Note: the PDK is modified. The flow below ran on ASAP7 with modified .lib files, in which the cells' delays, pin capacitances and power were randomly rescaled. The results are therefore not those of the original ASAP7. The other PDK files (.lef, .gds, wire RC) are unchanged.

$ cat config.mk
export PLATFORM = asap7
export DESIGN_NAME = digit_serial_sub_flat
export DESIGN_NICKNAME = d
export VERILOG_FILES = /design/src/rtl/digit_serial_sub_pkg.sv /design/src/rtl/digit_serial_sub_if.sv /design/src/rtl/digit_serial_sub_slice.sv /design/src/rtl/digit_serial_sub.sv /design/src/flat_wrapper.sv
export SDC_FILE = /design/constraint.sdc
export NUM_CORES = 1
export LEC_CHECK = 0
export BUFFER_PORTS_ARGS = -buffer_cell BUFx2_ASAP7_75t_R
export CAP_MARGIN = 20
export CORE_MARGIN = 1
export CORE_UTILIZATION = 40
export CORNER = TC
export DETAILED_ROUTE_END_ITERATION = 10
export GPL_ROUTABILITY_DRIVEN = 1
export PLACE_DENSITY = 0.71
export SYNTH_ARGS = -nofsm -noshare
export SYNTH_HDL_FRONTEND = slang
export SYNTH_HIERARCHICAL = 1
export SYNTH_MINIMUM_KEEP_SIZE = 0
export SYNTH_SLANG_ARGS = --single-unit
export TC_NLDM_LIB_FILES = /design/modified/asap7sc7p5t_AO_RVT_TT_nldm_211120.lib /design/modified/asap7sc7p5t_INVBUF_RVT_TT_nldm_220122.lib /design/modified/asap7sc7p5t_OA_RVT_TT_nldm_211120.lib /design/modified/asap7sc7p5t_SIMPLE_RVT_TT_nldm_211120.lib /design/modified/asap7sc7p5t_SEQ_RVT_TT_nldm_220123.lib
$ cat constraint.sdc
# times in ps, capacitances in fF
create_clock -name clk -period 240 [get_ports clk]
set_input_delay 48 -clock clk [delete_from_list [all_inputs] [get_ports clk]]
set_output_delay 48 -clock clk [all_outputs]
set_load 1 [all_outputs]
$ cat src/rtl/digit_serial_sub_pkg.sv
// Shared types and helpers for the digit-serial subtractor.
// Holds the FSM state type, the per-bit cell and digit-count helpers.
package digit_serial_sub_pkg;

    typedef enum logic [1:0] {
        IDLE = 2'd0,
        RUN  = 2'd1,
        DONE = 2'd2
    } state_t;

    function automatic int num_digits(
        input int size,
        input int digit
    );
        return size / digit;
    endfunction

    function automatic int cnt_width(input int n);
        return (n > 1) ? $clog2(n) : 1;
    endfunction

    // Returns {cout, sum}; the approximate cell drops the incoming carry
    function automatic logic [1:0] sub_cell(
        input logic a,
        input logic bn,
        input logic cin,
        input logic approx
    );
        logic [1:0] r;
        if (approx) begin
            r = {a & bn, a ^ bn};
        end else begin
            r = {(a & bn) | (cin & (a ^ bn)), a ^ bn ^ cin};
        end
        return r;
    endfunction

endpackage

$ cat src/rtl/digit_serial_sub_if.sv
// Operand/result handshake bundle of the digit-serial subtractor.
// master drives operands and out_ready, slave is the subtractor.
interface digit_serial_sub_if #(
    parameter int SIZE = 16
);
    logic            in_valid;
    logic            in_ready;
    logic [SIZE-1:0] a;
    logic [SIZE-1:0] b;
    logic            approx_en;
    logic            out_valid;
    logic            out_ready;
    logic [SIZE-1:0] diff;
    logic            borrow;
    logic            overflow;

    modport master (
        output in_valid, a, b, approx_en, out_ready,
        input  in_ready, out_valid, diff, borrow, overflow
    );

    modport slave (
        input  in_valid, a, b, approx_en, out_ready,
        output in_ready, out_valid, diff, borrow, overflow
    );
endinterface

$ cat src/rtl/digit_serial_sub_slice.sv
// Combinational ripple chain of DIGIT subtractor cells.
// Each bit picks the exact or carry-ignore cell from i_mask.
module sub_digit_slice
    import digit_serial_sub_pkg::*;
#(
    parameter int DIGIT = 4
) (
    input  logic [DIGIT-1:0] i_a,
    input  logic [DIGIT-1:0] i_bn,
    input  logic [DIGIT-1:0] i_mask,
    input  logic             i_cin,
    output logic [DIGIT-1:0] o_sum,
    output logic             o_cout
);
    logic       w_c;
    logic [1:0] w_r;

    always_comb begin
        o_sum = '0;
        w_r   = '0;
        w_c   = i_cin;
        for (int j = 0; j < DIGIT; j++) begin
            w_r      = sub_cell(i_a[j], i_bn[j], w_c, i_mask[j]);
            o_sum[j] = w_r[0];
            w_c      = w_r[1];
        end
        o_cout = w_c;
    end
endmodule

$ cat src/rtl/digit_serial_sub.sv
// Digit-serial signed subtractor a - b, LSB digit first.
// Low APPROX_BITS may use the carry-ignore cell when approx_en is captured.
module digit_serial_sub
    import digit_serial_sub_pkg::*;
#(
    parameter int SIZE        = 16,
    parameter int DIGIT       = 4,
    parameter int APPROX_BITS = 0
) (
    input logic               clk,
    input logic               rst_n,
    digit_serial_sub_if.slave bus
);
    localparam int N  = num_digits(SIZE, DIGIT);
    localparam int CW = cnt_width(N);
    localparam logic [CW-1:0] LAST = CW'(N - 1);

    state_t          r_state;
    state_t          w_next;
    logic            r_alive;
    logic [SIZE-1:0] r_a;
    logic [SIZE-1:0] r_bn;
    logic [SIZE-1:0] r_diff;
    logic            r_apx;
    logic            r_carry;
    logic            r_borrow;
    logic            r_ovf;
    logic            r_a_msb;
    logic            r_b_msb;
    logic [CW-1:0]   r_cnt;

    logic [DIGIT-1:0] w_mask;
    logic [DIGIT-1:0] w_sum;
    logic [SIZE-1:0]  w_diff_nxt;
    logic             w_cout;
    logic             w_accept;
    logic             w_last;
    logic             w_in_ready;
    logic             w_out_valid;

    always_ff @(posedge clk or negedge rst_n) begin
        if (!rst_n) r_state <= IDLE;
        else        r_state <= w_next;
    end

    always_comb begin
        w_next = r_state;
        unique case (r_state)
            IDLE:    if (w_accept)      w_next = RUN;
            RUN:     if (w_last)        w_next = DONE;
            DONE:    if (bus.out_ready) w_next = IDLE;
            default:                    w_next = IDLE;
        endcase
    end

    always_comb begin
        w_in_ready  = r_alive && (r_state == IDLE);
        w_out_valid = (r_state == DONE);
    end

    // Holds in_ready low until the first edge after reset release
    always_ff @(posedge clk or negedge rst_n) begin
        if (!rst_n) r_alive <= 1'b0;
        else        r_alive <= 1'b1;
    end

    assign w_accept = bus.in_valid & w_in_ready;
    assign w_last   = (r_state == RUN) && (r_cnt == LAST);

    always_comb begin
        w_mask = '0;
        for (int j = 0; j < DIGIT; j++) begin
            w_mask[j] = r_apx &&
                ((int'(r_cnt) * DIGIT + j) < APPROX_BITS);
        end
    end

    sub_digit_slice #(
        .DIGIT (DIGIT)
    ) u_slice (
        .i_a    (r_a[DIGIT-1:0]),
        .i_bn   (r_bn[DIGIT-1:0]),
        .i_mask (w_mask),
        .i_cin  (r_carry),
        .o_sum  (w_sum),
        .o_cout (w_cout)
    );

    generate
        if (DIGIT == SIZE) begin : g_one
            assign w_diff_nxt = w_sum;
        end else begin : g_multi
            assign w_diff_nxt = {w_sum, r_diff[SIZE-1:DIGIT]};
        end
    endgenerate

    always_ff @(posedge clk or negedge rst_n) begin
        if (!rst_n) begin
            r_a      <= '0;
            r_bn     <= '0;
            r_diff   <= '0;
            r_apx    <= 1'b0;
            r_carry  <= 1'b0;
            r_borrow <= 1'b0;
            r_ovf    <= 1'b0;
            r_a_msb  <= 1'b0;
            r_b_msb  <= 1'b0;
            r_cnt    <= '0;
        end else if (w_accept) begin
            r_a     <= bus.a;
            r_bn    <= ~bus.b;
            r_apx   <= bus.approx_en;
            r_carry <= 1'b1;
            r_cnt   <= '0;
            r_a_msb <= bus.a[SIZE-1];
            r_b_msb <= bus.b[SIZE-1];
        end else if (r_state == RUN) begin
            r_a     <= r_a >> DIGIT;
            r_bn    <= r_bn >> DIGIT;
            r_diff  <= w_diff_nxt;
            r_carry <= w_cout;
            r_cnt   <= r_cnt + CW'(1);
            if (w_last) begin
                r_borrow <= ~w_cout;
                r_ovf    <= (r_a_msb != r_b_msb) &&
                            (w_sum[DIGIT-1] != r_a_msb);
            end
        end
    end

    // Result is masked outside DONE so partial digits never leak
    assign bus.in_ready  = w_in_ready;
    assign bus.out_valid = w_out_valid;
    assign bus.diff      = w_out_valid ? r_diff : '0;
    assign bus.borrow    = w_out_valid & r_borrow;
    assign bus.overflow  = w_out_valid & r_ovf;
endmodule

$ cat src/flat_wrapper.sv
// flat-port wrapper written by rule: the top's interface ports become plain ports
module digit_serial_sub_flat import digit_serial_sub_pkg::*;
#(
    parameter int SIZE        = 16,
    parameter int DIGIT       = 4,
    parameter int APPROX_BITS = 0
)
  (clk, rst_n, bus_in_valid, bus_a, bus_b, bus_approx_en, bus_out_ready, bus_in_ready, bus_out_valid, bus_diff, bus_borrow, bus_overflow);
  digit_serial_sub_if #(.SIZE(SIZE)) bus_i ();
  input logic clk;
  input logic rst_n;
  input wire logic [$bits(bus_i.in_valid)-1:0] bus_in_valid;
  input wire logic [$bits(bus_i.a)-1:0] bus_a;
  input wire logic [$bits(bus_i.b)-1:0] bus_b;
  input wire logic [$bits(bus_i.approx_en)-1:0] bus_approx_en;
  input wire logic [$bits(bus_i.out_ready)-1:0] bus_out_ready;
  output wire logic [$bits(bus_i.in_ready)-1:0] bus_in_ready;
  output wire logic [$bits(bus_i.out_valid)-1:0] bus_out_valid;
  output wire logic [$bits(bus_i.diff)-1:0] bus_diff;
  output wire logic [$bits(bus_i.borrow)-1:0] bus_borrow;
  output wire logic [$bits(bus_i.overflow)-1:0] bus_overflow;
  assign bus_i.in_valid = bus_in_valid;
  assign bus_i.a = bus_a;
  assign bus_i.b = bus_b;
  assign bus_i.approx_en = bus_approx_en;
  assign bus_i.out_ready = bus_out_ready;
  assign bus_in_ready = bus_i.in_ready;
  assign bus_out_valid = bus_i.out_valid;
  assign bus_diff = bus_i.diff;
  assign bus_borrow = bus_i.borrow;
  assign bus_overflow = bus_i.overflow;
  digit_serial_sub #(.SIZE(SIZE), .DIGIT(DIGIT), .APPROX_BITS(APPROX_BITS)) u_core (.clk(clk), .rst_n(rst_n), .bus(bus_i));
endmodule
$ cat asap7_excerpts/config.mk
# Some lines of asap7/config.mk
# A value set with ?= is a default, which the design's own settings replace.
export DONT_USE_CELLS          = *x1p*_ASAP7* *xp*_ASAP7*
export DONT_USE_CELLS          += SDF* ICG*
export IO_PLACER_H             ?= M4
export IO_PLACER_V             ?= M5
export PLACE_DENSITY ?= 0.60
export MIN_ROUTING_LAYER       ?= M2
export MIN_CLK_ROUTING_LAYER   ?= M4
export MAX_ROUTING_LAYER       ?= M7
$ cat asap7_excerpts/tech.lef
# Some lines of asap7/lef/asap7_tech_1x_201209.lef
LAYER M1
  TYPE ROUTING ;
  DIRECTION VERTICAL ;
  PITCH 0.036 ;
  WIDTH 0.018 ;
END M1
LAYER M2
  TYPE ROUTING ;
  DIRECTION HORIZONTAL ;
  WIDTH 0.018 ;
  PITCH 0.045 0.036 ;
END M2
LAYER M3
  TYPE ROUTING ;
  DIRECTION VERTICAL ;
  PITCH 0.036 ;
  WIDTH 0.018 ;
END M3
LAYER M4
  TYPE ROUTING ;
  DIRECTION HORIZONTAL ;
  PITCH 0.048 ;
  WIDTH 0.024 ;
END M4
LAYER M5
  TYPE ROUTING ;
  DIRECTION VERTICAL ;
  PITCH 0.048 ;
  WIDTH 0.024 ;
END M5
LAYER M6
  TYPE ROUTING ;
  DIRECTION HORIZONTAL ;
  PITCH 0.064 ;
  WIDTH 0.032 ;
END M6
LAYER M7
  TYPE ROUTING ;
  DIRECTION VERTICAL ;
  PITCH 0.064 ;
  WIDTH 0.032 ;
  TYPE ROUTING ;
  DIRECTION VERTICAL ;
END M7
# Some lines of asap7/lef/asap7sc7p5t_28_R_1x_220121a.lef
SITE asap7sc7p5t
  CLASS CORE ;
  SIZE 0.054 BY 0.270 ;
END asap7sc7p5t
$ cat asap7_excerpts/setRC.tcl
# Some lines of asap7/setRC.tcl
# kohm/um and fF/um, for estimates until the routed wires are extracted.
set_layer_rc -layer M2 -resistance 4.62311E-02 -capacitance 1.84542E-01
set_layer_rc -layer M3 -resistance 3.63251E-02 -capacitance 1.53955E-01
set_layer_rc -layer M4 -resistance 2.03083E-02 -capacitance 1.89434E-01
set_layer_rc -layer M5 -resistance 1.93005E-02 -capacitance 1.71593E-01
set_layer_rc -layer M6 -resistance 1.18619E-02 -capacitance 1.76146E-01
set_layer_rc -layer M7 -resistance 1.25311E-02 -capacitance 1.47030E-01
set_wire_rc -signal -resistance 3.23151E-02 -capacitance 1.73323E-01
set_wire_rc -clock -resistance 5.13971E-02 -capacitance 1.44549E-01
$ cat asap7_excerpts/modified/cells.lib
/* modified .lib (not the original values) */
/* Excerpt of the modified library that the flow read. Cells: for some kinds of gate, the type with
   the most total area after synthesis (run 1). Some cells of the worst setup path after synthesis
   (run 1) are included. Delay tables are given for some arcs of that path, cut to the rows and
   columns near its slews and loads. Where several tables fit an arc's edges, the slowest sets its
   delay; tables that set no delay on this path are left out. Further tables are examples, with
   their first few index points only. All files have the units and conditions of the first.
   Everything else is left out. */
/* /design/modified/asap7sc7p5t_AO_RVT_TT_nldm_211120.lib (modified) */
library (asap7sc7p5t_AO_RVT_TT_nldm_211120) {
  delay_model : table_lookup;
  capacitive_load_unit (1,ff);
  leakage_power_unit : "1pW";
  time_unit : "1ps";
  voltage_unit : "1V";
  nom_voltage : 0.7;
  lu_table_template (delay_template_7x7_x1) {
    variable_1 : input_net_transition;
    variable_2 : total_output_net_capacitance;
  }
  power_lut_template (power_template_7x7_x1) {
    variable_1 : input_transition_time;
    variable_2 : total_output_net_capacitance;
  }
  cell (AO31x2_ASAP7_75t_R) {
    area : 0.23328;
    leakage_power () {
      value : 145.254;
    }
    pin (Y) {
      direction : output;
      function : "(A1 * A2 * A3) + (B)";
      max_capacitance : 92.16;
      timing () {
        related_pin : "A1";
        timing_sense : positive_unate;
        timing_type : combinational;
        cell_rise (delay_template_7x7_x1) {
          index_1 ("5, 10, 20");
          index_2 ("1.44, 2.88, 5.76");
          values ( \
            "13.5799, 16.003, 20.2012", \
            "14.4688, 16.8869, 21.085", \
            "16.4472, 18.8627, 23.0551" \
          );
        }
      }
      internal_power () {
        related_pin : "B";
        when : "(!A1 * !A2 * !A3)";
        rise_power (power_template_7x7_x1) {
          index_1 ("5, 10, 20");
          index_2 ("1.44, 2.88, 5.76");
          values ( \
            "0.15445, 0.163525, 0.171825", \
            "0.144816, 0.153327, 0.163022", \
            "0.134154, 0.13987, 0.148047" \
          );
        }
      }
    }
    pin (A1) {
      direction : input;
      capacitance : 0.908199;
    }
    pin (A2) {
      direction : input;
      capacitance : 0.845371;
    }
    pin (A3) {
      direction : input;
      capacitance : 0.836933;
    }
    pin (B) {
      direction : input;
      capacitance : 0.747655;
    }
  }
}
/* /design/modified/asap7sc7p5t_INVBUF_RVT_TT_nldm_220122.lib (modified) */
library (asap7sc7p5t_INVBUF_RVT_TT_nldm_211120) {
  lu_table_template (delay_template_7x7_x1) {
    variable_1 : input_net_transition;
    variable_2 : total_output_net_capacitance;
  }
  cell (BUFx2_ASAP7_75t_R) {
    area : 0.0729;
    leakage_power () {
      value : 114.598;
    }
    pin (Y) {
      direction : output;
      function : "A";
      max_capacitance : 92.16;
      timing () {
        related_pin : "A";
        timing_sense : positive_unate;
        timing_type : combinational;
        cell_rise (delay_template_7x7_x1) {
          index_1 ("5, 10");
          index_2 ("1.44, 2.88, 5.76");
          values ( \
            "10.7976, 12.9117, 16.7211", \
            "11.9311, 14.0007, 17.88" \
          );
        }
      }
    }
    pin (A) {
      direction : input;
      capacitance : 0.619764;
    }
  }
  cell (INVx1_ASAP7_75t_R) {
    area : 0.04374;
    leakage_power () {
      value : 46.5545;
    }
    pin (Y) {
      direction : output;
      function : "!A";
      max_capacitance : 46.08;
      timing () {
        related_pin : "A";
        timing_sense : negative_unate;
        timing_type : combinational;
        cell_rise (delay_template_7x7_x1) {
          index_1 ("5, 10, 20");
          index_2 ("0.72, 1.44, 2.88, 5.76");
          values ( \
            "4.42058, 6.2984, 9.96832, 17.2644", \
            "5.56759, 7.43418, 11.0803, 18.3923", \
            "7.41965, 9.7719, 13.5453, 20.7728" \
          );
        }
      }
    }
    pin (A) {
      direction : input;
      capacitance : 0.644725;
    }
  }
}
/* /design/modified/asap7sc7p5t_OA_RVT_TT_nldm_211120.lib (modified) */
library (asap7sc7p5t_OA_RVT_TT_nldm_211120) {
  lu_table_template (delay_template_7x7_x1) {
    variable_1 : input_net_transition;
    variable_2 : total_output_net_capacitance;
  }
  cell (OA21x2_ASAP7_75t_R) {
    area : 0.10206;
    leakage_power () {
      value : 78.2417;
    }
    pin (Y) {
      direction : output;
      function : "(A1 * B) + (A2 * B)";
      max_capacitance : 92.16;
    }
    pin (A1) {
      direction : input;
      capacitance : 0.654527;
    }
    pin (A2) {
      direction : input;
      capacitance : 0.690171;
    }
    pin (B) {
      direction : input;
      capacitance : 0.675732;
    }
  }
  cell (OA31x2_ASAP7_75t_R) {
    area : 0.2187;
    pin (Y) {
      direction : output;
      function : "(A1 * B1) + (A2 * B1) + (A3 * B1)";
      max_capacitance : 92.16;
      timing () {
        related_pin : "A2";
        timing_sense : positive_unate;
        timing_type : combinational;
        cell_rise (delay_template_7x7_x1) {
          index_1 ("5, 10");
          index_2 ("1.44, 2.88, 5.76");
          values ( \
            "13.7451, 15.8361, 19.3707", \
            "14.5196, 16.616, 20.1465" \
          );
        }
      }
    }
    pin (A1) {
      direction : input;
      capacitance : 1.04047;
    }
    pin (A2) {
      direction : input;
      capacitance : 1.04585;
    }
    pin (A3) {
      direction : input;
      capacitance : 1.2551;
    }
    pin (B1) {
      direction : input;
      capacitance : 0.592124;
    }
  }
}
/* /design/modified/asap7sc7p5t_SIMPLE_RVT_TT_nldm_211120.lib (modified) */
library (asap7sc7p5t_SIMPLE_RVT_TT_nldm_211120) {
  lu_table_template (delay_template_7x7_x1) {
    variable_1 : input_net_transition;
    variable_2 : total_output_net_capacitance;
  }
  power_lut_template (power_template_7x7_x1) {
    variable_1 : input_transition_time;
    variable_2 : total_output_net_capacitance;
  }
  cell (AND2x2_ASAP7_75t_R) {
    area : 0.08748;
    pin (Y) {
      direction : output;
      function : "(A * B)";
      max_capacitance : 92.16;
      timing () {
        related_pin : "A";
        timing_sense : positive_unate;
        timing_type : combinational;
        cell_rise (delay_template_7x7_x1) {
          index_1 ("10, 20, 40");
          index_2 ("1.44, 2.88");
          values ( \
            "11.0477, 12.9596", \
            "12.2832, 14.1918", \
            "14.3146, 16.255" \
          );
        }
      }
    }
    pin (A) {
      direction : input;
      capacitance : 0.560658;
    }
    pin (B) {
      direction : input;
      capacitance : 0.610534;
    }
  }
  cell (AND5x1_ASAP7_75t_R) {
    area : 0.11664;
    leakage_power () {
      value : 51.0006;
    }
    pin (Y) {
      direction : output;
      function : "(A * B * C * D * E)";
      max_capacitance : 368.64;
      internal_power () {
        related_pin : "E";
        rise_power (power_template_7x7_x1) {
          index_1 ("5, 10");
          index_2 ("5.76, 11.52");
          values ( \
            "0.105231, 0.107772", \
            "0.103653, 0.106212" \
          );
        }
      }
    }
    pin (A) {
      direction : input;
      capacitance : 0.597927;
    }
    pin (B) {
      direction : input;
      capacitance : 0.542488;
    }
    pin (C) {
      direction : input;
      capacitance : 0.541411;
    }
    pin (D) {
      direction : input;
      capacitance : 0.543081;
    }
    pin (E) {
      direction : input;
      capacitance : 0.585828;
    }
  }
  cell (FAx1_ASAP7_75t_R) {
    area : 0.20412;
    leakage_power () {
      value : 137.923;
    }
    pin (CON) {
      direction : output;
      function : "(!A * !B) + (!A * !CI) + (!B * !CI)";
      max_capacitance : 46.08;
      timing () {
        related_pin : "CI";
        timing_sense : negative_unate;
        timing_type : combinational;
        when : "(!A * B)";
        cell_rise (delay_template_7x7_x1) {
          index_1 ("5, 10, 20");
          index_2 ("0.72, 1.44, 2.88");
          values ( \
            "10.9322, 14.3717, 21.1101", \
            "11.8427, 15.2678, 22.0118", \
            "13.6233, 17.0999, 23.8346" \
          );
        }
      }
    }
    pin (SN) {
      direction : output;
      function : "(A * B * !CI) + (A * !B * CI) + (!A * B * CI) + (!A * !B * !CI)";
      max_capacitance : 46.08;
    }
    pin (A) {
      direction : input;
      capacitance : 2.11927;
    }
    pin (B) {
      direction : input;
      capacitance : 2.31618;
    }
    pin (CI) {
      direction : input;
      capacitance : 1.73357;
    }
  }
  cell (NAND2x2_ASAP7_75t_R) {
    area : 0.1458;
    leakage_power () {
      value : 94.8849;
    }
    pin (Y) {
      direction : output;
      function : "(!A) + (!B)";
      max_capacitance : 92.16;
      timing () {
        related_pin : "B";
        timing_sense : negative_unate;
        timing_type : combinational;
        cell_fall (delay_template_7x7_x1) {
          index_1 ("20, 40");
          index_2 ("1.44, 2.88, 5.76");
          values ( \
            "9.7447, 12.4781, 16.8083", \
            "12.2593, 16.0423, 21.9377" \
          );
        }
      }
    }
    pin (A) {
      direction : input;
      capacitance : 1.67218;
    }
    pin (B) {
      direction : input;
      capacitance : 1.77438;
    }
  }
  cell (NOR2x1_ASAP7_75t_R) {
    area : 0.08748;
    leakage_power () {
      value : 70.574;
    }
    pin (Y) {
      direction : output;
      function : "(!A * !B)";
      max_capacitance : 46.08;
      timing () {
        related_pin : "A";
        timing_sense : negative_unate;
        timing_type : combinational;
        cell_rise (delay_template_7x7_x1) {
          index_1 ("5, 10");
          index_2 ("0.72, 1.44, 2.88");
          values ( \
            "8.07165, 10.5117, 15.3186", \
            "9.37932, 11.8386, 16.6705" \
          );
        }
      }
    }
    pin (A) {
      direction : input;
      capacitance : 1.01137;
    }
    pin (B) {
      direction : input;
      capacitance : 1.02735;
    }
  }
  cell (OR3x1_ASAP7_75t_R) {
    area : 0.08748;
    leakage_power () {
      value : 48.4054;
    }
    pin (Y) {
      direction : output;
      function : "(A) + (B) + (C)";
      max_capacitance : 46.08;
      timing () {
        related_pin : "A";
        timing_sense : positive_unate;
        timing_type : combinational;
        cell_rise (delay_template_7x7_x1) {
          index_1 ("5, 10");
          index_2 ("0.72, 1.44, 2.88");
          values ( \
            "7.45063, 9.1644, 12.4212", \
            "8.38902, 10.0995, 13.3615" \
          );
        }
      }
    }
    pin (A) {
      direction : input;
      capacitance : 0.621084;
    }
    pin (B) {
      direction : input;
      capacitance : 0.580715;
    }
    pin (C) {
      direction : input;
      capacitance : 0.581015;
    }
  }
  cell (TIEHIx1_ASAP7_75t_R) {
    area : 0.04374;
    leakage_power () {
      value : 0.657625;
    }
    pin (H) {
      direction : output;
      function : "1";
    }
  }
}
/* /design/modified/asap7sc7p5t_SEQ_RVT_TT_nldm_220123.lib (modified) */
library (asap7sc7p5t_SEQ_RVT_TT_nldm_220123) {
  lu_table_template (delay_template_7x7) {
    variable_1 : input_net_transition;
    variable_2 : total_output_net_capacitance;
  }
  power_lut_template (passive_power_template_7x1) {
    variable_1 : input_transition_time;
  }
  cell (DFFASRHQNx1_ASAP7_75t_R) {
    area : 0.37908;
    leakage_power () {
      value : 178.904;
    }
    pin (QN) {
      direction : output;
      function : "IQN";
      max_capacitance : 46.08;
      timing () {
        related_pin : "CLK";
        timing_sense : non_unate;
        timing_type : rising_edge;
        cell_fall (delay_template_7x7) {
          index_1 ("5, 10, 20");
          index_2 ("0.72, 1.44");
          values ( \
            "39.2372, 43.5998", \
            "40.5208, 44.8934", \
            "43.0389, 47.4127" \
          );
        }
      }
    }
    pin (CLK) {
      direction : input;
      capacitance : 0.435125;
      internal_power () {
        when : "(!D * !RESETN * !SETN * !QN)";
        rise_power (passive_power_template_7x1) {
          index_1 ("5, 10, 20");
          values ( \
            "0.280365, 0.277313, 0.272189" \
          );
        }
      }
    }
    pin (D) {
      direction : input;
      capacitance : 0.527978;
    }
    pin (RESETN) {
      direction : input;
      capacitance : 0.695403;
    }
    pin (SETN) {
      direction : input;
      capacitance : 1.01468;
    }
    ff (IQN,IQNN) {
      clear : "!SETN";
      clocked_on : "CLK";
      next_state : "!D";
      preset : "!RESETN";
    }
  }
}
The following results are with the modified .lib, not the original.
Word-level counts from Yosys, hierarchy flattened
Index checks and enable logic that the tools add are counted.

word-level totals
  flip-flop bits (word level) = 59
  bits of input ports = 37
  word-level logic and storage cells = 83

cells by class
  add/sub/neg operators = 4
  $lt $le $gt $ge = 4
  equal/unequal tests = 8
  multiplexer cells = 17
  bitwise gates (word level) = 26
  reductions and logical operators = 12

operator list
  operator                                                     count
  less-than comparator 32 x 1 -> 1 bit, second input constant  3
  2-to-1 mux 16 bit                                            5
  2-to-1 mux 2 bit                                             9
  NOT 16 bit                                                   1
  AND 1 bit                                                    11
  adder 4 x 2 -> 5 bit, second input constant                  2
  XOR 1 bit                                                    8
  logical AND 1 bit                                            7
  case mux 2 bit (3 select lines)                              1
  AND reduction 3 bit                                          2
  adder 4 x 1 -> 5 bit, second input constant                  1
  == test 2 bit, second input constant                         2
  less-than comparator 4 x 1 -> 1 bit, second input constant   1
  != test 2 x 1 -> 1 bit, second input constant                2
  bitwise OR 1 bit                                             4
  adder 2 x 1 -> 2 bit, second input constant                  1
  == test 2 x 1 -> 1 bit, second input constant                1
  zero test 2 bit                                              1
  2-to-1 mux 1 bit                                             2
  != test 1 bit                                                2
  != test 2 bit, second input constant                         1
  NOT 1 bit                                                    2
  AND reduction 2 bit                                          1
  nonzero test 2 bit                                           1

Depth between registers and ports, before layout
Gate-level depths: netlist (run 1).

  depth after elaboration = 15
  gate-level depth with buffers = 13
  gate-level depth less buffers = 13

Modules after synthesis
The synthesis (run 1) kept the hierarchy.

modules (own cells, without submodules)
  module            instances  cells an instance  area an instance (um^2)  sequential area each (um^2)
  digit_serial_sub  1          350                50.782                   21.987
  sub_digit_slice   1          20                 1.910                    0.000

Worst setup path before layout (run 1)
No wires, ideal clock.

  path kind = reg2reg
  from = register u_core.r_carry
  to = register u_core.r_ovf
  arrival time = 200.0 ps
  data required time = 226.3 ps
  slack = 26.4 ps
  cell stages (with the launch flop) = 14
  buffers on the path = 0
  period minus slack after synthesis = 213.6 ps
  cell sequence = DFFASRHQNx1 INVx1 NAND2x2 FAx1 NAND2x2 FAx1 NAND2x2 FAx1 AND2x2 FAx1 INVx1 INVx1 AND3x1 OA31x2

on the way
  longest elaborated chain between the ends = 13

RTL lines
  item                      RTL line                    source
  start: declaration        digit_serial_sub.sv:25      logic r_carry;
  start signal: assignment  digit_serial_sub.sv:121     r_carry <= w_cout;
  AND 1 bit                 digit_serial_sub_pkg.sv:33  r = {(a & bn) | (cin & (a ^ bn)), a ^ bn ^ cin};
  bitwise OR 1 bit          digit_serial_sub_pkg.sv:33
  2-to-1 mux 2 bit          digit_serial_sub_pkg.sv:30  if (approx) begin
  AND 1 bit                 digit_serial_sub_pkg.sv:33
  bitwise OR 1 bit          digit_serial_sub_pkg.sv:33
  2-to-1 mux 2 bit          digit_serial_sub_pkg.sv:30
  AND 1 bit                 digit_serial_sub_pkg.sv:33
  bitwise OR 1 bit          digit_serial_sub_pkg.sv:33
  2-to-1 mux 2 bit          digit_serial_sub_pkg.sv:30
  XOR 1 bit                 digit_serial_sub_pkg.sv:33
  2-to-1 mux 2 bit          digit_serial_sub_pkg.sv:30
  via u_core.w_sum[3]       digit_serial_sub.sv:33      logic [DIGIT-1:0] w_sum;
  != test 1 bit             digit_serial_sub.sv:126     (w_sum[DIGIT-1] != r_a_msb);
  logical AND 1 bit         digit_serial_sub.sv:125     r_ovf <= (r_a_msb != r_b_msb) &&
  end signal: assignment    digit_serial_sub.sv:125
  end: declaration          digit_serial_sub.sv:27      logic r_ovf;

The timed path passes the listed nets, and every way through them passes these cells.
A chain may end at the register's enable or synchronous reset.

Final worst setup path (run 1)
Ends and elaborated chain as after synthesis.

Use of the excerpt's cells after synthesis (run 1)
instances and area
  cell              count  area (um^2)
  DFFASRHQNx1       58     21.987
  AO31x2            25     5.832
  AND5x1            32     3.732
  INVx1             66     2.887
  OR3x1             25     2.187
  BUFx2             26     1.895
  NOR2x1            15     1.312
  FAx1              4      0.816
  NAND2x2           5      0.729
  OA21x2            4      0.408
  OA31x2            1      0.219
  AND2x2            1      0.087
  TIEHIx1           1      0.044
  other types (15)  107    10.556
  all cells         370    52.692

Cell delays on the worst setup path before layout (run 1)
No wires, ideal clock.

start of the path
  path kind = reg2reg
  clock arrival at the launching flip-flop = 0.0 ps

arc by arc
  cell         pins     edge in and out  input slew (ps)  fanout  load (fF)  cell delay (ps)  output arrival (ps)
  DFFASRHQNx1  CLK->QN  rise->fall       0.0              1       0.64       37.5             37.5
  INVx1        A->Y     fall->rise       15.4             2       2.07       10.3             47.8
  NAND2x2      A->Y     rise->fall       14.0             1       1.73       9.3              57.1
  FAx1         CI->CON  fall->rise       9.1              1       1.77       16.7             73.8
  NAND2x2      B->Y     rise->fall       29.9             1       1.73       11.7             85.5
  FAx1         CI->CON  fall->rise       13.3             1       1.77       17.4             102.9
  NAND2x2      B->Y     rise->fall       29.9             1       1.73       11.7             114.6
  FAx1         CI->CON  fall->rise       13.3             1       0.56       11.7             126.2
  AND2x2       A->Y     rise->rise       19.1             1       1.73       12.6             138.8
  FAx1         CI->SN   rise->rise       7.0              1       0.64       19.8             158.6
  INVx1        A->Y     rise->fall       20.1             2       1.27       8.1              166.7
  INVx1        A->Y     fall->rise       8.7              2       1.28       6.7              173.4
  AND3x1       C->Y     rise->rise       9.0              1       1.03       13.6             187.0
  OA31x2       A2->Y    rise->rise       8.2              1       0.53       12.9             200.0

end of the path
  arrival time = 200.0 ps
  data required time = 226.3 ps
  slack = 26.4 ps

The following results are with the modified .lib, not the original.
==> results of run 1 <==
layout make-up:
type / instances / area [um2]
Clock buffer: 11 / 1.27
Clock inverter: 5 / 0.335
Fill cell: 666 / 69.0
Inverter: 71 / 3.19
Multi-Input combinational cell: 202 / 23.9
Sequential cell: 58 / 22.0
Tap cell: 84 / 2.45
Tie cell: 63 / 2.76
Timing Repair Buffer: 64 / 4.91
flip-flops by register name (all words and copies together), names as in the netlist:
| name | cells |
|---|---|
| u_core/r_a | 16 |
| u_core/r_bn | 16 |
| u_core/r_diff | 16 |
| u_core/r_cnt | 2 |
| u_core/r_state | 2 |
| u_core/r_a_msb | 1 |
| u_core/r_alive | 1 |
| u_core/r_b_msb | 1 |
| u_core/r_borrow | 1 |
| u_core/r_carry | 1 |
| u_core/r_ovf | 1 |
final timing paths:
kind	startpoint	end	slack [ps]	cells after the start
setup / recovery	u_core/r_carry	u_core/r_ovf	11	13
hold / removal	bus_out_ready	u_core/r_state[1]	14	2
setup reg to reg	u_core/r_carry	u_core/r_ovf	11	13
hold reg to reg	u_core/r_borrow	u_core/r_borrow	42	1
max in group asynchronous	rst_n	u_core/r_diff[7]	165	1
min in group asynchronous	rst_n	u_core/r_a[8]	38	1
power by group through the flow:
stage          Combinational, mW  Clock, mW  Sequential, mW
6_report                   0.963      0.227           0.606
5_1_grt                     1.01      0.236           0.614
4_1_cts                    0.961      0.228           0.607
3_5_place_dp               0.960          0           0.612
3_3_place_gp               0.946          0           0.610
2_1_floorplan              0.900          0           0.608
kinds of logic (layout without fill, tap and decap cells):
logic type	after synthesis	count (layout)	share of synthesized area, %
compound gates	90	90	23.4
fa+ha+maj	4	4	1.55
buf+inv	108	151	12.7
flops	58	58	41.7
other cells	2	63	0.166
simple gates	108	108	20.4
worst register-to-register path: cells and delay by family, from the launching register on:
family                   cells  stage delay [ps]
AO/OA/AOI/OAI                1               13
AND/OR/NAND/NOR              5               62
buffers and inverters        3               28
flip-flops                   1               41
adder cells (fa/ha/maj)      4               72
routing by layer:
layer / track usage (%) / vias up
M3: 13.8 / 226
M1: - / 1399
M5: 2.86 / 0
M7: 0 / -
M6: 0 / 0
M2: 17.3 / 2114
M4: 1.52 / 46
placed cells by master, fill, tap and decap left out, types with 9 or more instances in the layout:
cell	synthesis	final
AOI21x1_ASAP7_75t_R	18	18
AND3x1_ASAP7_75t_R	27	27
OR3x1_ASAP7_75t_R	25	25
INVx1_ASAP7_75t_R	66	66
AO31x2_ASAP7_75t_R	25	25
DFFASRHQNx1_ASAP7_75t_R	58	58
BUFx4_ASAP7_75t_R	0	9
TIEHIx1_ASAP7_75t_R	1	59
AND5x1_ASAP7_75t_R	32	32
AO21x1_ASAP7_75t_R	39	39
BUFx2_ASAP7_75t_R	26	55
NOR2x1_ASAP7_75t_R	15	15
==> flow_summary.json, run 1 <==
{
  "outcome": "finished clean",
  "n_antenna_cell": 0,
  "drt_wl_total_um": 1050,
  "route.detailed.wl_per_inst_um": 1.89,
  "synthTopCellsByArea": "DFFASRHQNx1_ASAP7_75t_R (42%), AO31x2_ASAP7_75t_R (11%), AND5x1_ASAP7_75t_R (7.1%), AO21x1_ASAP7_75t_R (6.5%), INVx1_ASAP7_75t_R (5.5%)",
  "top_cell_type_by_total_area_after_synthesis": "DFFASRHQNx1_ASAP7_75t_R",
  "synth-async-reset-ratio_pct": 100,
  "cellLeakagePower_nw": 26.2,
  "synth-warning-count": 34,
  "postPlaceCellArea_um2": 59.2,
  "worstSetupEndpointType": "flip-flop",
  "power_frac_comb_pct": 53.6,
  "num_rows": 42,
  "final_hold_violations": 0,
  "timing.final.crit_period_ps": 229,
  "worst_hold_slack_ps": 14.1,
  "final.period_utilization_pct": 95.3,
  "tns_ps": 0,
  "dp.cells": 542,
  "finalCoreUtilization_pct": 46.9,
  "clkSlewWorstSetupHoldPaths_ps": 13,
  "min-delay-path-class": "in -> reg",
  "headroom_to_the_max_slew_limit_pct": 47.4,
  "netSwitchingFraction_pct": 38.2,
  "synth_largest_type_area_fraction_pct": 41.7,
  "crit_required_ps": 264,
  "vdd.ir_drop.worst_mv": 8.50,
  "crit_path_max_incr_delay_ps": 41,
  "cts.sinks": 58,
  "die_width_um": 13.5,
  "yosys.cell_count.top_type": "INVx1_ASAP7_75t_R",
  "detailedRoute.firstIterationViolations": 64,
  "antenna_violating_nets_post_route": 0,
  "total_nets_final": 510,
  "placement.setup.worst_slack_ps": 16.6,
  "die_area_um2": 182,
  "slowest_stage": "DFFASRHQNx1_ASAP7_75t_R",
  "cts-hold-fix-buffers": 0,
  "globalRouteTotalUtil_pct": 7.20,
  "pwr_density_cell_nw_per_um2": 29500,
  "dieHeight_um": 13.5,
  "hpwl_um": 710,
  "floorplan.initialDensity_pct": 40.6,
  "cp_cell_instances": "INVx1 > NAND2x2 > FAx1 > NAND2x2 > FAx1 > NAND2x2 > FAx1 > AND2x2 > FAx1 > INVx1 > INVx1 > AND3x1 > OA31x2",
  "io-pin-count": 57,
  "drive_gt1_share_pct": 25.5,
  "worst_ep_arrival_time_ps": 253,
  "synth_sequential_area_ratio_pct": 41.7,
  "core_area_um2": 130,
  "cp_num_buf_inv": 3,
  "critical_path_s_most_frequent_cell": "FAx1_ASAP7_75t_R",
  "clock.fmax_ghz": 4.37,
  "layout_setup_ws_ps": 11.3,
  "syn-cell-area_um2": 52.7,
  "m2_length_um": 419,
  "post_cts.resized_instances": 0,
  "ys_seq_elements": 58,
  "postCtsSetupBuffers": 0,
  "clockBufferDepth": 2,
  "number_of_maximum_capacitance_violations": 0,
  "crit_type": "reg -> reg",
  "m4WireLength_um": 75,
  "finalSetupViolCount": 0,
  "clkPwrFrac_pct": 12.6,
  "final_max_slew_viol_count": 0,
  "final_cells": 558,
  "intPower_mw": 1.11,
  "cts-buffers-inserted": 9,
  "timing.critical_path.fanout_max": 2,
  "final_wtd_congestion": 0.564,
  "avgViaCountPerCell": 6.78,
  "sequentialPowerShare_pct": 33.8,
  "post_synth_inst_count": 370,
  "ys_top_cells_by_count": "INVx1_ASAP7_75t_R (66), DFFASRHQNx1_ASAP7_75t_R (58), AO21x1_ASAP7_75t_R (39), AND5x1_ASAP7_75t_R (32), AND3x1_ASAP7_75t_R (27)",
  "total_power_mw": 1.80,
  "setup.worst_path.start_class": "flip-flop",
  "grt_pass1_vias": 3378,
  "final_area_um2": 60.8,
  "grt-ovfl-total": 0,
  "dominantRegCellSynth": "DFFASRHQNx1_ASAP7_75t_R",
  "maxUsedRoutingLayer": "M5",
  "remaining_drc_errors": 0,
  "firstDrtPassIters": 3,
  "switching_power_mw": 0.687,
  "grt_first_pass_wirelength_um": 1670,
  "grt_setup_unrepaired": "false",
  "grt_start_max_net_pins": 85,
  "synth.lib_cells_used.distinct": 28,
  "layout-area-overhead-vs-synth_pct": 15.4,
  "m3_length_um": 519,
  "cts_tree": "built",
  "place.port_buffers": 55,
  "clk_root_buffer_cell": "BUFx4_ASAP7_75t_R",
  "post_synthesis_area_per_instance_um2": 0.142,
  "htreeDepth": 3,
  "clk_latency_ps": 38,
  "path_delay_family": "adder cells",
  "final.setup_skew_ps": 2.65,
  "tightestPinTransition_ps": 168,
  "vias": 3785
}
Power figures use the tool's default switching activity.
==> run 2, diff against run 1 <==
Settings changed: BUFFER_PORTS_ARGS -buffer_cell BUFx2_ASAP7_75t_R to -buffer_cell BUFx3_ASAP7_75t_R.
The following results are with the modified .lib, not the original.
==> run 2 against run 1 <==
Against the previous run: clock power increased by 8%; largest power group unchanged; utilization grew 0.65 points; largest cell class unchanged; first-iteration DRC count increased by 100%; flip-flop and latch count unchanged.
==> flow_summary.json, run 2 (same netlist as run 1, synthesis figures left out) <==
{
  "outcome": "finished clean",
  "avgViaCountPerCell": 6.68,
  "total_nets_final": 509,
  "n_antenna_cell": 0,
  "cts.sinks": 58,
  "cp_num_buf_inv": 3,
  "cts-hold-fix-buffers": 0,
  "timing.critical_path.fanout_max": 2,
  "slowest_stage": "DFFASRHQNx1_ASAP7_75t_R",
  "vias": 3714,
  "final.period_utilization_pct": 93.6,
  "globalRouteTotalUtil_pct": 7.35,
  "layout_common_cells": "INVx1_ASAP7_75t_R (66), BUFx3_ASAP7_75t_R (61), TIEHIx1_ASAP7_75t_R (59)",
  "clk_latency_ps": 38,
  "floorplan.initialDensity_pct": 40.6,
  "core_area_um2": 130,
  "clkSlewWorstSetupHoldPaths_ps": 12,
  "remaining_drc_errors": 0,
  "final_max_slew_viol_count": 0,
  "post_cts.resized_instances": 0,
  "clock.fmax_ghz": 4.45,
  "postPlaceCellArea_um2": 59.9,
  "crit_type": "reg -> reg",
  "setup.reg_to_reg.worst_slack_ps": 15,
  "timing.final.crit_period_ps": 225,
  "grt_first_pass_wirelength_um": 1690,
  "cts-buffers-inserted": 9,
  "place.port_buffers": 55,
  "final_wtd_congestion": 0.540,
  "cts_tree": "built",
  "die_area_um2": 182,
  "clk_root_buffer_cell": "BUFx4_ASAP7_75t_R",
  "min-delay-path-class": "in -> reg",
  "setup.worst_path.start_class": "flip-flop",
  "hpwl_um": 707,
  "clockBufferDepth": 2,
  "grt_start_max_net_pins": 85,
  "layout-area-overhead-vs-synth_pct": 17.0,
  "dieHeight_um": 13.5,
  "path_delay_family": "adder cells",
  "finalSetupViolCount": 0,
  "largest_registers": "u_core/r_a (16), u_core/r_bn (16), u_core/r_diff (16)",
  "tightestPinTransition_ps": 137,
  "detailedRoute.firstIterationViolations": 131,
  "htreeDepth": 3,
  "vdd.ir_drop.worst_mv": 6.50,
  "placement.setup.worst_slack_ps": 16.7,
  "drt_wl_total_um": 1040,
  "worstSetupEndpointType": "flip-flop",
  "worst_ep_arrival_time_ps": 250,
  "antenna_violating_nets_post_route": 0,
  "tns_ps": 0,
  "crit_required_ps": 266,
  "number_of_maximum_capacitance_violations": 0,
  "final.setup_skew_ps": 2.15,
  "firstDrtPassIters": 2,
  "cellLeakagePower_nw": 28.3,
  "grt_pass1_vias": 3426,
  "headroom_to_the_max_slew_limit_pct": 57.0,
  "layout_setup_ws_ps": 15.4,
  "cp_cell_instances": "INVx1 > NAND2x2 > FAx1 > NAND2x2 > FAx1 > NAND2x2 > FAx1 > AND2x2 > FAx1 > INVx1 > INVx1 > AND3x1 > OA31x2",
  "critical_path_s_most_frequent_cell": "FAx1_ASAP7_75t_R",
  "die_width_um": 13.5,
  "layout_commonest_cell": "INVx1_ASAP7_75t_R",
  "grt_setup_unrepaired": "false",
  "final_area_um2": 61.7,
  "crit_path_max_incr_delay_ps": 41,
  "route.detailed.wl_per_inst_um": 1.87,
  "drive_gt1_share_pct": 25.2,
  "grt-ovfl-total": 0,
  "final_hold_violations": 0,
  "finalCoreUtilization_pct": 47.5,
  "pwr_density_cell_nw_per_um2": 29600,
  "io-pin-count": 57,
  "postCtsSetupBuffers": 0,
  "num_rows": 42
}
[run 2: area by class of cell]
| cell class | count | area (um2) |
|---|---|---|
| clock buffer | 13 | 1.62 |
| clock inverter | 2 | 0.117 |
| fill | 661 | 68.1 |
| inverter | 71 | 3.19 |
| multi-input combinational | 202 | 23.9 |
| sequential | 58 | 22.0 |
| tap | 84 | 2.45 |
| tie | 63 | 2.76 |
| timing repair buffer | 63 | 5.63 |
[run 2: per-layer routing]
metal  routed length [um]  up-vias  share of wire [%]  global-route usage (%)
M3                    509      207                 49                    14.1
M5                     46        0                4.4                    2.84
M7                      0        -                  0                       0
M6                      0        0                  0                       0
M4                     85       45                8.2                    2.47
M2                    399     2066                 38                    16.9
M1                      -     1396                  -                       -
[run 2: where the power goes]
group	total [mW]	switching, mW	internal, mW	leakage, nW
combinational	0.974	0.494	0.480	20.1
clock	0.245	0.101	0.144	1.80
sequential	0.606	0.0810	0.525	6.39
[run 2: path summary, 6_finish.rpt]
| kind | start | endpoint | depth (start not counted) |
|---|---|---|---|
| setup / recovery | u_core/r_carry | u_core/r_ovf | 13 |
| hold / removal | bus_out_ready | u_core/r_state[1] | 2 |
| setup reg to reg | u_core/r_carry | u_core/r_ovf | 13 |
| hold reg to reg | u_core/r_diff[0] | u_core/r_diff[0] | 1 |
| max in group asynchronous | rst_n | u_core/r_diff[3] | 1 |
| min in group asynchronous | rst_n | u_core/r_a[2] | 1 |
[run 2: per-stage QoR]
stage	hold WS, ps	power (mW)	cells
2_1_floorplan	32.1	1.51	431
3_3_place_gp	41.9	1.57	541
3_5_place_dp	42.4	1.59	541
4_1_cts	11.6	1.83	556
5_1_grt	10.0	1.89	556
6_report	12.8	1.83	556
[run 2: worst register-to-register path, delay by kind of cell, from the launching register on]
family                     cells  stage delay [ps]
AOI/OAI and AO/OA              1               13
adders and majority gates      4               69
buffers and inverters          3               28
DFF                            1               41
and+or+nand+nor                5               61
==> run 3, diff against run 2 <==
Settings changed: CORE_UTILIZATION 40 to 55, GPL_ROUTABILITY_DRIVEN 1 to unset, PLACE_DENSITY 0.71 to 0.88, REMOVE_ABC_BUFFERS set to 1.
The following results are with the modified .lib, not the original.
==> run 3 against run 2 <==
Against the previous run: highest routed layer unchanged; critical endpoint is now bus_in_ready; sequential power grew 0.7%; utilization grew 19 points; combinational power shrank 1%; via count shrank 1.8%; global-route usage grew 1.3 points; clock-buffer cell count grew 1.
==> flow_summary.json, run 3 (same netlist as run 1, synthesis figures left out) <==
{
  "outcome": "finished clean",
  "sequentialPowerShare_pct": 34.4,
  "logic_depth_of_the_worst_register_to_register_path": 13,
  "switching_power_mw": 0.670,
  "final.period_utilization_pct": 96.2,
  "remaining_drc_errors": 0,
  "clock.fmax_ghz": 4.33,
  "floorplan.initialDensity_pct": 57.4,
  "intPower_mw": 1.11,
  "setup.worst_path.start_class": "flip-flop",
  "netSwitchingFraction_pct": 37.7,
  "clk_root_buffer_cell": "BUFx2_ASAP7_75t_R",
  "total_power_mw": 1.78,
  "dp.cells": 526,
  "m3_length_um": 471,
  "htreeDepth": 3,
  "cts.sinks": 58,
  "clk_latency_ps": 38,
  "placement.setup.worst_slack_ps": 16.8,
  "layout_commonest_cell": "INVx1_ASAP7_75t_R",
  "final_wtd_congestion": 0.526,
  "antenna_violating_nets_post_route": 0,
  "m2_length_um": 323,
  "number_of_maximum_capacitance_violations": 0,
  "headroom_to_the_max_slew_limit_pct": 60.7,
  "pwr_density_cell_nw_per_um2": 29100,
  "crit_required_ps": 192,
  "worst_ep_arrival_time_ps": 183,
  "total_nets_final": 509,
  "largest_registers": "u_core/r_a (16), u_core/r_bn (16), u_core/r_diff (16)",
  "clockBufferDepth": 2,
  "num_rows": 35,
  "tightestPinTransition_ps": 126,
  "dieHeight_um": 11.8,
  "min-delay-path-class": "in -> reg",
  "vdd.ir_drop.worst_mv": 12.0,
  "layout_setup_ws_ps": 9.13,
  "place.port_buffers": 55,
  "final_cells": 543,
  "worst_hold_slack_ps": 12.0,
  "clkSlewWorstSetupHoldPaths_ps": 18,
  "cts-buffers-inserted": 9,
  "tns_ps": 0,
  "die_area_um2": 139,
  "post_cts.resized_instances": 0,
  "cts_tree": "built",
  "final.setup_skew_ps": 3.45,
  "drt_wl_total_um": 954,
  "die_width_um": 11.8,
  "avgViaCountPerCell": 6.72,
  "grt_start_max_net_pins": 85,
  "final_hold_violations": 0,
  "hpwl_um": 612,
  "grt_first_pass_wirelength_um": 1560,
  "power_frac_comb_pct": 54.2,
  "cp_cell_instances": "BUFx6f > AND3x1 > BUFx3",
  "finalSetupViolCount": 0,
  "grt_pass1_vias": 3507,
  "firstDrtPassIters": 4,
  "io-pin-count": 57,
  "vias": 3647,
  "layout-area-overhead-vs-synth_pct": 15.9,
  "m4WireLength_um": 129,
  "final_max_slew_viol_count": 0,
  "timing.final.crit_period_ps": 231,
  "slowest_stage": "DFFASRHQNx1_ASAP7_75t_R",
  "core_area_um2": 91.9,
  "globalRouteTotalUtil_pct": 8.61,
  "worstHoldPathCells": 2,
  "grt-ovfl-total": 0,
  "crit_type": "reg -> out",
  "n_antenna_cell": 0,
  "clkPwrFrac_pct": 11.5,
  "grt_setup_unrepaired": "false",
  "route.detailed.wl_per_inst_um": 1.76,
  "detailedRoute.firstIterationViolations": 157,
  "layout_common_cells": "INVx1_ASAP7_75t_R (66), BUFx3_ASAP7_75t_R (59), TIEHIx1_ASAP7_75t_R (59)",
  "crit_path_max_incr_delay_ps": 52,
  "drive_gt1_share_pct": 25.4,
  "worstSetupEndpointType": "output port",
  "timing.critical_path.fanout_max": 84,
  "cellLeakagePower_nw": 28.2
}
[run 3: final timing paths]
path / endpoint / start / slack (ps)
worst max register to register: u_core/r_ovf / u_core/r_a[0] / 12
worst max-delay path: bus_in_ready / u_core/r_state[1] / 9
worst min-delay path: u_core/r_state[1] / bus_out_ready / 12
max in group asynchronous: u_core/r_bn[14] / rst_n / 185
worst min register to register: u_core/r_diff[3] / u_core/r_diff[3] / 42
min in group asynchronous: u_core/r_diff[7] / rst_n / 19
[run 3: layout make-up]
type,instances,area [um2]
clock buffer,14,1.33
multi-input combinational,202,23.9
tie,63,2.76
tap,70,2.04
timing repair buffer,63,5.74
fill,475,30.8
inverter,71,3.19
clock inverter,2,0.117
sequential,58,22.0
[run 3: power groups by stage]
stage               logic, mW  clock network, mW  registers (mW)
global route             1.00              0.213           0.616
floorplan               0.731                  0           0.675
global placement        0.936                  0           0.614
detailed placement      0.953                  0           0.618
CTS                     0.960              0.204           0.610
finish                  0.962              0.204           0.610
[run 3: layer usage]
layer / vias up / part of all wire, % / global-route usage (%)
M1: 1397 / - / -
M2: 1935 / 34 / 19.6
M3: 286 / 49 / 16.8
M4: 29 / 14 / 3.05
M5: 0 / 3.0 / 2.98
M6: 0 / 0 / 0
M7: - / 0 / 0
[run 3: what timing repair did]
item                       in CTS  in global routing
setup buffers                   1                  0
setup endpoints to repair      14                  0
hold buffers                    0                  0
[run 3: stage by stage]
step | utilization [%] | cell area [um2]
floorplan | - | 51.9
global placement | 64.8 | 59.5
detailed placement | 64.8 | 59.5
CTS | 66.5 | 61.1
global route | 66.5 | 61.1
finish | 66.5 | 61.1
[run 3: worst max-delay path, delay by kind of cell (launching register included)]
| kind | cells | cell delay [ps] |
|---|---|---|
| buffers and inverters | 2 | 35 |
| flip-flops | 1 | 52 |
| AND/OR/NAND/NOR | 1 | 24 |
